**src/rtl/mc_ctrl_pkg.sv**
```systemverilog
// Shared encodings for the multicycle MIPS control path: states, opcodes,
// datapath mux selects and the packed control word driven onto the datapath.
package mc_ctrl_pkg;

    typedef enum logic [3:0] {
        ST_FETCH     = 4'd0,
        ST_DECODE    = 4'd1,
        ST_MEM_ADDR  = 4'd2,
        ST_MEM_RD    = 4'd3,
        ST_MEM_WB    = 4'd4,
        ST_MEM_WR    = 4'd5,
        ST_R_EXEC    = 4'd6,
        ST_R_WB      = 4'd7,
        ST_BRANCH    = 4'd8,
        ST_JUMP      = 4'd9,
        ST_ADDI_EXEC = 4'd10,
        ST_ADDI_WB   = 4'd11,
        ST_TRAP      = 4'd15
    } state_e;

    localparam logic [5:0] OP_RTYPE = 6'h00;
    localparam logic [5:0] OP_J     = 6'h02;
    localparam logic [5:0] OP_BEQ   = 6'h04;
    localparam logic [5:0] OP_ADDI  = 6'h08;
    localparam logic [5:0] OP_LW    = 6'h23;
    localparam logic [5:0] OP_SW    = 6'h2B;

    localparam logic [1:0] ALUOP_ADD   = 2'b00;
    localparam logic [1:0] ALUOP_SUB   = 2'b01;
    localparam logic [1:0] ALUOP_FUNCT = 2'b10;

    localparam logic [1:0] SRCB_B       = 2'b00;
    localparam logic [1:0] SRCB_FOUR    = 2'b01;
    localparam logic [1:0] SRCB_IMM     = 2'b10;
    localparam logic [1:0] SRCB_IMM_SH2 = 2'b11;

    localparam logic [1:0] PCSRC_ALU    = 2'b00;
    localparam logic [1:0] PCSRC_ALUOUT = 2'b01;
    localparam logic [1:0] PCSRC_JUMP   = 2'b10;

    typedef struct packed {
        logic       pc_write;
        logic       pc_write_cond;
        logic       i_or_d;
        logic       mem_read;
        logic       mem_write;
        logic       ir_write;
        logic       mem_to_reg;
        logic       reg_dst;
        logic       reg_write;
        logic       alu_src_a;
        logic [1:0] alu_src_b;
        logic [1:0] alu_op;
        logic [1:0] pc_source;
    } ctrl_t;

    localparam ctrl_t CTRL_IDLE = '0;

    // States that stall on the memory handshake.
    function automatic logic is_wait_state(input state_e s);
        return (s == ST_FETCH) || (s == ST_MEM_RD) || (s == ST_MEM_WR);
    endfunction

endpackage

```
**src/rtl/mc_ctrl_decode.sv**
```systemverilog
// Moore decode of the current state into the datapath control word.
// Handshake qualification of the FETCH strobes is applied by the top.
module mc_ctrl_decode
    import mc_ctrl_pkg::*;
(
    input  state_e state_i,
    output ctrl_t  ctrl_o
);

    // Per-state control word; anything not set stays at the idle value.
    always_comb begin
        ctrl_o = CTRL_IDLE;
        case (state_i)
            ST_FETCH: begin
                ctrl_o.mem_read  = 1'b1;
                ctrl_o.ir_write  = 1'b1;
                ctrl_o.pc_write  = 1'b1;
                ctrl_o.alu_src_b = SRCB_FOUR;
                ctrl_o.alu_op    = ALUOP_ADD;
                ctrl_o.pc_source = PCSRC_ALU;
            end
            ST_DECODE: begin
                ctrl_o.alu_src_b = SRCB_IMM_SH2;
                ctrl_o.alu_op    = ALUOP_ADD;
            end
            ST_MEM_ADDR, ST_ADDI_EXEC: begin
                ctrl_o.alu_src_a = 1'b1;
                ctrl_o.alu_src_b = SRCB_IMM;
                ctrl_o.alu_op    = ALUOP_ADD;
            end
            ST_MEM_RD: begin
                ctrl_o.mem_read = 1'b1;
                ctrl_o.i_or_d   = 1'b1;
            end
            ST_MEM_WB: begin
                ctrl_o.reg_write  = 1'b1;
                ctrl_o.mem_to_reg = 1'b1;
            end
            ST_MEM_WR: begin
                ctrl_o.mem_write = 1'b1;
                ctrl_o.i_or_d    = 1'b1;
            end
            ST_R_EXEC: begin
                ctrl_o.alu_src_a = 1'b1;
                ctrl_o.alu_src_b = SRCB_B;
                ctrl_o.alu_op    = ALUOP_FUNCT;
            end
            ST_R_WB: begin
                ctrl_o.reg_write = 1'b1;
                ctrl_o.reg_dst   = 1'b1;
            end
            ST_BRANCH: begin
                ctrl_o.alu_src_a     = 1'b1;
                ctrl_o.alu_src_b     = SRCB_B;
                ctrl_o.alu_op        = ALUOP_SUB;
                ctrl_o.pc_write_cond = 1'b1;
                ctrl_o.pc_source     = PCSRC_ALUOUT;
            end
            ST_JUMP: begin
                ctrl_o.pc_write  = 1'b1;
                ctrl_o.pc_source = PCSRC_JUMP;
            end
            ST_ADDI_WB: begin
                ctrl_o.reg_write = 1'b1;
            end
            default: begin
                ctrl_o = CTRL_IDLE;
            end
        endcase
    end

endmodule

```
**src/rtl/mc_ctrl_fsm.sv**
```systemverilog
// Main control FSM of the multicycle MIPS core: state register, next-state
// logic, memory-ready qualification of strobes and the sticky illegal flag.
module mc_ctrl_fsm
    import mc_ctrl_pkg::*;
#(
    parameter bit MEM_HANDSHAKE = 1'b1,
    parameter bit TRAP_ILLEGAL  = 1'b1
) (
    input  logic       clk,
    input  logic       rst_n,
    input  logic [5:0] opcode,
    input  logic       mem_ready,
    output logic       pc_write,
    output logic       pc_write_cond,
    output logic       i_or_d,
    output logic       mem_read,
    output logic       mem_write,
    output logic       ir_write,
    output logic       mem_to_reg,
    output logic       reg_dst,
    output logic       reg_write,
    output logic       alu_src_a,
    output logic [1:0] alu_src_b,
    output logic [1:0] alu_op,
    output logic [1:0] pc_source,
    output logic       instr_done,
    output logic       illegal_op,
    output logic [3:0] state
);

    state_e state_q, state_d;
    logic   illegal_q, illegal_d;
    logic   ready_s;
    logic   done_s;
    ctrl_t  dec_s;
    ctrl_t  ctrl_s;

    // Without a handshake every memory access completes in one cycle.
    assign ready_s = MEM_HANDSHAKE ? mem_ready : 1'b1;

    mc_ctrl_decode u_decode (
        .state_i (state_q),
        .ctrl_o  (dec_s)
    );

    // Next-state selection and end-of-instruction detection.
    always_comb begin
        state_d = state_q;
        done_s  = 1'b0;
        case (state_q)
            ST_FETCH: begin
                if (ready_s) state_d = ST_DECODE;
                else         state_d = ST_FETCH;
            end
            ST_DECODE: begin
                case (opcode)
                    OP_LW, OP_SW: state_d = ST_MEM_ADDR;
                    OP_RTYPE:     state_d = ST_R_EXEC;
                    OP_BEQ:       state_d = ST_BRANCH;
                    OP_J:         state_d = ST_JUMP;
                    OP_ADDI:      state_d = ST_ADDI_EXEC;
                    default: begin
                        if (TRAP_ILLEGAL) begin
                            state_d = ST_TRAP;
                        end else begin
                            state_d = ST_FETCH;
                            done_s  = 1'b1;
                        end
                    end
                endcase
            end
            ST_MEM_ADDR: begin
                if (opcode == OP_LW) state_d = ST_MEM_RD;
                else                 state_d = ST_MEM_WR;
            end
            ST_MEM_RD: begin
                if (ready_s) state_d = ST_MEM_WB;
                else         state_d = ST_MEM_RD;
            end
            ST_MEM_WR: begin
                if (ready_s) begin
                    state_d = ST_FETCH;
                    done_s  = 1'b1;
                end else begin
                    state_d = ST_MEM_WR;
                end
            end
            ST_R_EXEC:    state_d = ST_R_WB;
            ST_ADDI_EXEC: state_d = ST_ADDI_WB;
            ST_MEM_WB, ST_R_WB, ST_ADDI_WB, ST_BRANCH, ST_JUMP: begin
                state_d = ST_FETCH;
                done_s  = 1'b1;
            end
            ST_TRAP:      state_d = ST_TRAP;
            default:      state_d = ST_FETCH;
        endcase
    end

    // Illegal flag latches on the transition into TRAP and stays until reset.
    always_comb begin
        if (state_d == ST_TRAP) illegal_d = 1'b1;
        else                    illegal_d = illegal_q;
    end

    // State and illegal-flag registers with synchronous active-low reset.
    always_ff @(posedge clk) begin
        if (!rst_n) begin
            state_q   <= ST_FETCH;
            illegal_q <= 1'b0;
        end else begin
            state_q   <= state_d;
            illegal_q <= illegal_d;
        end
    end

    // Reset gating and handshake qualification of the FETCH strobes.
    always_comb begin
        ctrl_s = dec_s;
        if (!rst_n) begin
            ctrl_s = CTRL_IDLE;
        end else if (is_wait_state(state_q) && (state_q == ST_FETCH)) begin
            ctrl_s.ir_write = ready_s;
            ctrl_s.pc_write = ready_s;
        end else begin
            ctrl_s = dec_s;
        end
    end

    assign pc_write      = ctrl_s.pc_write;
    assign pc_write_cond = ctrl_s.pc_write_cond;
    assign i_or_d        = ctrl_s.i_or_d;
    assign mem_read      = ctrl_s.mem_read;
    assign mem_write     = ctrl_s.mem_write;
    assign ir_write      = ctrl_s.ir_write;
    assign mem_to_reg    = ctrl_s.mem_to_reg;
    assign reg_dst       = ctrl_s.reg_dst;
    assign reg_write     = ctrl_s.reg_write;
    assign alu_src_a     = ctrl_s.alu_src_a;
    assign alu_src_b     = ctrl_s.alu_src_b;
    assign alu_op        = ctrl_s.alu_op;
    assign pc_source     = ctrl_s.pc_source;
    assign instr_done    = done_s & rst_n;
    assign illegal_op    = illegal_q;
    assign state         = state_q;

endmodule
```
**config.mk**
```make
export PLATFORM = asap7
export DESIGN_NAME = mc_ctrl_fsm
export DESIGN_NICKNAME = d
export VERILOG_FILES = /design/src/rtl/mc_ctrl_pkg.sv /design/src/rtl/mc_ctrl_decode.sv /design/src/rtl/mc_ctrl_fsm.sv
export SDC_FILE = /design/constraint.sdc
export NUM_CORES = 1
export LEC_CHECK = 0
export BUFFER_PORTS_ARGS = -buffer_cell BUFx2_ASAP7_75t_R
export CAP_MARGIN = 40
export CORE_MARGIN = 1.2
export CORE_UTILIZATION = 50
export CORNER = BC
export CTS_BUF_LIST = BUFx8_ASAP7_75t_R
export CTS_CLUSTER_SIZE = 40
export DETAILED_ROUTE_END_ITERATION = 7
export PLACE_DENSITY = 0.79
export SLEW_MARGIN = 20
export SYNTH_ARGS = -nofsm -noshare
export SYNTH_HDL_FRONTEND = slang
export SYNTH_HIERARCHICAL = 1
export SYNTH_MINIMUM_KEEP_SIZE = 0
export SYNTH_SLANG_ARGS = --single-unit
```
**constraint.sdc**
```tcl
# times in ps, capacitances in fF
create_clock -name clk -period 220 [get_ports clk]
set_input_delay 44 -clock clk [delete_from_list [all_inputs] [get_ports clk]]
set_output_delay 44 -clock clk [all_outputs]
set_load 10 [all_outputs]
```
==> metrics.txt <==
status complete, but fails checks; violated checks negative setup slack; Sink Count 5; grt M4 use 2.58%; final antenna-violating net count 0; Routed M4 length 27 um; # setup viols final 5; row count 18; number of global-route vias before repair 1173; die footprint 56.9 um2; CP max stage cell DFFHQNx1; Pwr per Cell Area 34100 mW/mm2; Post-layout nets 180; CP Capture Type output pin; period utilization 103%; Max Cap Viol 0; wl on M2 107 um; Die X 7.54 um; Hold WC Path Type register to register; largest cells by area after synthesis AND2x2 (14%), DFFHQNx1 (11%), OA21x2 (10%), AND3x1 (6.6%), AO21x1 (4.6%); Placer Congestion 0.497; Synth area leader AND2x2; Worst-Margin Slew 56.2 ps; synth unique cells 33; Leak 0.0163 uW; port bufs 30; CP cell instances INVx3 > XOR2x1 > OR3x1 > INVx2 > OA21x2 > OA21x2 > BUFx6f; DR vias/cell 6.01; CP Class register to output pin; final wirelength 304 um; GRT Util Overall 6.41%; crit-path max FO 5; VDD IR max 0.0138 V; GRT busiest layer M3; Non-Filler Instances 206; Root Buffer BUFx8; synthesized net count 136; Num CTS Buffers 3; RSZ-0062 raised after global routing true; initial drt markers 17; Clock Latency Late Sink 31 ps; Slew Limit Fails 0; crit-path most repeated cell OA21x2; share of layout cells above drive strength 1 67.6%; HPWL Detailed 216 um; Crit path required time 176 ps; synthesized area per cell 0.104 um2; Total Neg Setup Slack -10.9 ps; clk buf depth 2; first-pass detailed-route iteration total 3; antenna cell count 0; grt ovf 0; clk slew on worst S/H paths 7 ps; top cell type's share of synthesized area 13.9%; hold_buf cts 0; Die Span Y 7.54 um; Core Footprint 24.7 um2; Area Growth Syn to Fin 48.1%; r2r setup slk 48 ps; most common cell in the netlist AND2x2; H-tree Lvls 1; first-pass GRT wire length 498 um; synth cell count leaders AND2x2 (21), OA21x2 (13), AND3x1 (10), INVx1 (9), AO21x1 (7); Final min period 226 ps; post-synthesis cell area 13.2 um2; M3 wire len 160 um; Starting Density 53.6%; Setup crit start kind register; Final Hold Fails 0; total placed cells including tap cells 189; CP peak stage delay 43 ps; WP data arrival 182 ps; Vias 1239; cell count after synthesis 127; DR DRC count 0; Synth async-reset ratio 0%; FMAX 4420 MHz; Rel. slew slack 82.4%; register bit total from synthesis 5; IO Pins 31; post-synthesis sequential area ratio 11.0%; fin worst setup slack -6.42 ps; CTS tree built; largest net degree at the start of global routing 23; GRT M3 Usage 13.8%; Ys Warns 33; DR WL/cell 1.48 um; final setup skew 0.636 ps; most frequently used flop master after synthesis DFFHQNx1; M2 GRT Util 12.6%
==> sequential cells by signal (all words and copies together) (netlist names) <==
name / flops
state: 4
illegal_op: 1
==> path summary, 6_finish.rpt <==
kind / end / depth (start not counted) / from
hold / removal: illegal_op / 2 / illegal_op
setup / recovery: pc_write / 7 / state[0]
setup reg to reg: illegal_op / 6 / state[2]
hold reg to reg: illegal_op / 2 / illegal_op
==> power by group <==
group          internal (uW)  leakage [uW]  switching (uW)  total, uW
Sequential              50.9      0.000813            7.44       58.4
Combinational            255        0.0151             276        530
Clock                   62.3      0.000473            17.4       79.7
==> cell usage in the layout (no fill, tap or decap), types with 5 or more instances in the layout <==
cell type	count
AO21x1	7
BUFx3	16
BUFx6f	19
AND2x2	19
OA21x2	13
OR3x1	6
AND3x1	9
OR2x2	6
INVx1	8
DFFHQNx1	5
BUFx2	13
==> metal layers <==
layer | vias to the layer above | share of wire, %
M4 | 15 | 8.9
M1 | 516 | -
M5 | 0 | 3.3
M2 | 635 | 35
M7 | - | 0
M3 | 73 | 53
M6 | 0 | 0
==> what timing repair did <==
| item | 4_1_cts | 5_1_grt |
|---|---|---|
| pin swaps | 1 | 6 |
| setup buffers | 6 | 7 |
| hold endpoints to repair | 0 | 0 |
| resized for setup | 32 | 25 |
| setup endpoints to repair | 16 | 17 |
==> critical path: cells and delay by family, from the launching register on <==
| kind | cells | cell delay, ps |
|---|---|---|
| AO/OA/AOI/OAI | 2 | 31 |
| XOR/XNOR | 1 | 19 |
| buffers and inverters | 3 | 33 |
| flip-flops | 1 | 43 |
| AND/OR/NAND/NOR | 1 | 23 |
==> area by class of cell <==
type | count | area [um2]
Sequential cell | 5 | 1.46
Fill cell | 140 | 5.09
Clock inverter | 1 | 0.0437
Inverter | 15 | 0.919
Tap cell | 36 | 1.05
Timing Repair Buffer | 50 | 5.35
Multi-Input combinational cell | 96 | 10.2
Clock buffer | 3 | 0.525
==> kinds of logic after synthesis <==
logic type	count (synthesis)	share of synthesized area [%]
AOI/OAI and AO/OA	32	27.7
DFF	5	11.0
xor gates and xnor gates	4	5.07
buffers and inverters	26	13.8
and+or+nand+nor	60	42.4
==> through the flow <==
step           hold WS, ps  total power (uW)  area (um2)  util [%]  worst slack [ps]
4_1_cts               46.2               620        18.0      73.1             -6.20
3_5_place_dp          45.3               496        16.1      65.4              14.1
6_report              46.0               668        19.6      79.4             -6.42
5_1_grt               47.3               689        19.6      79.4             -9.77
3_3_place_gp          45.6               493        16.1      65.4              15.4
2_1_floorplan         46.3               444        13.3         -             -12.2
Note: power is estimated with default switching activity, not from simulation.
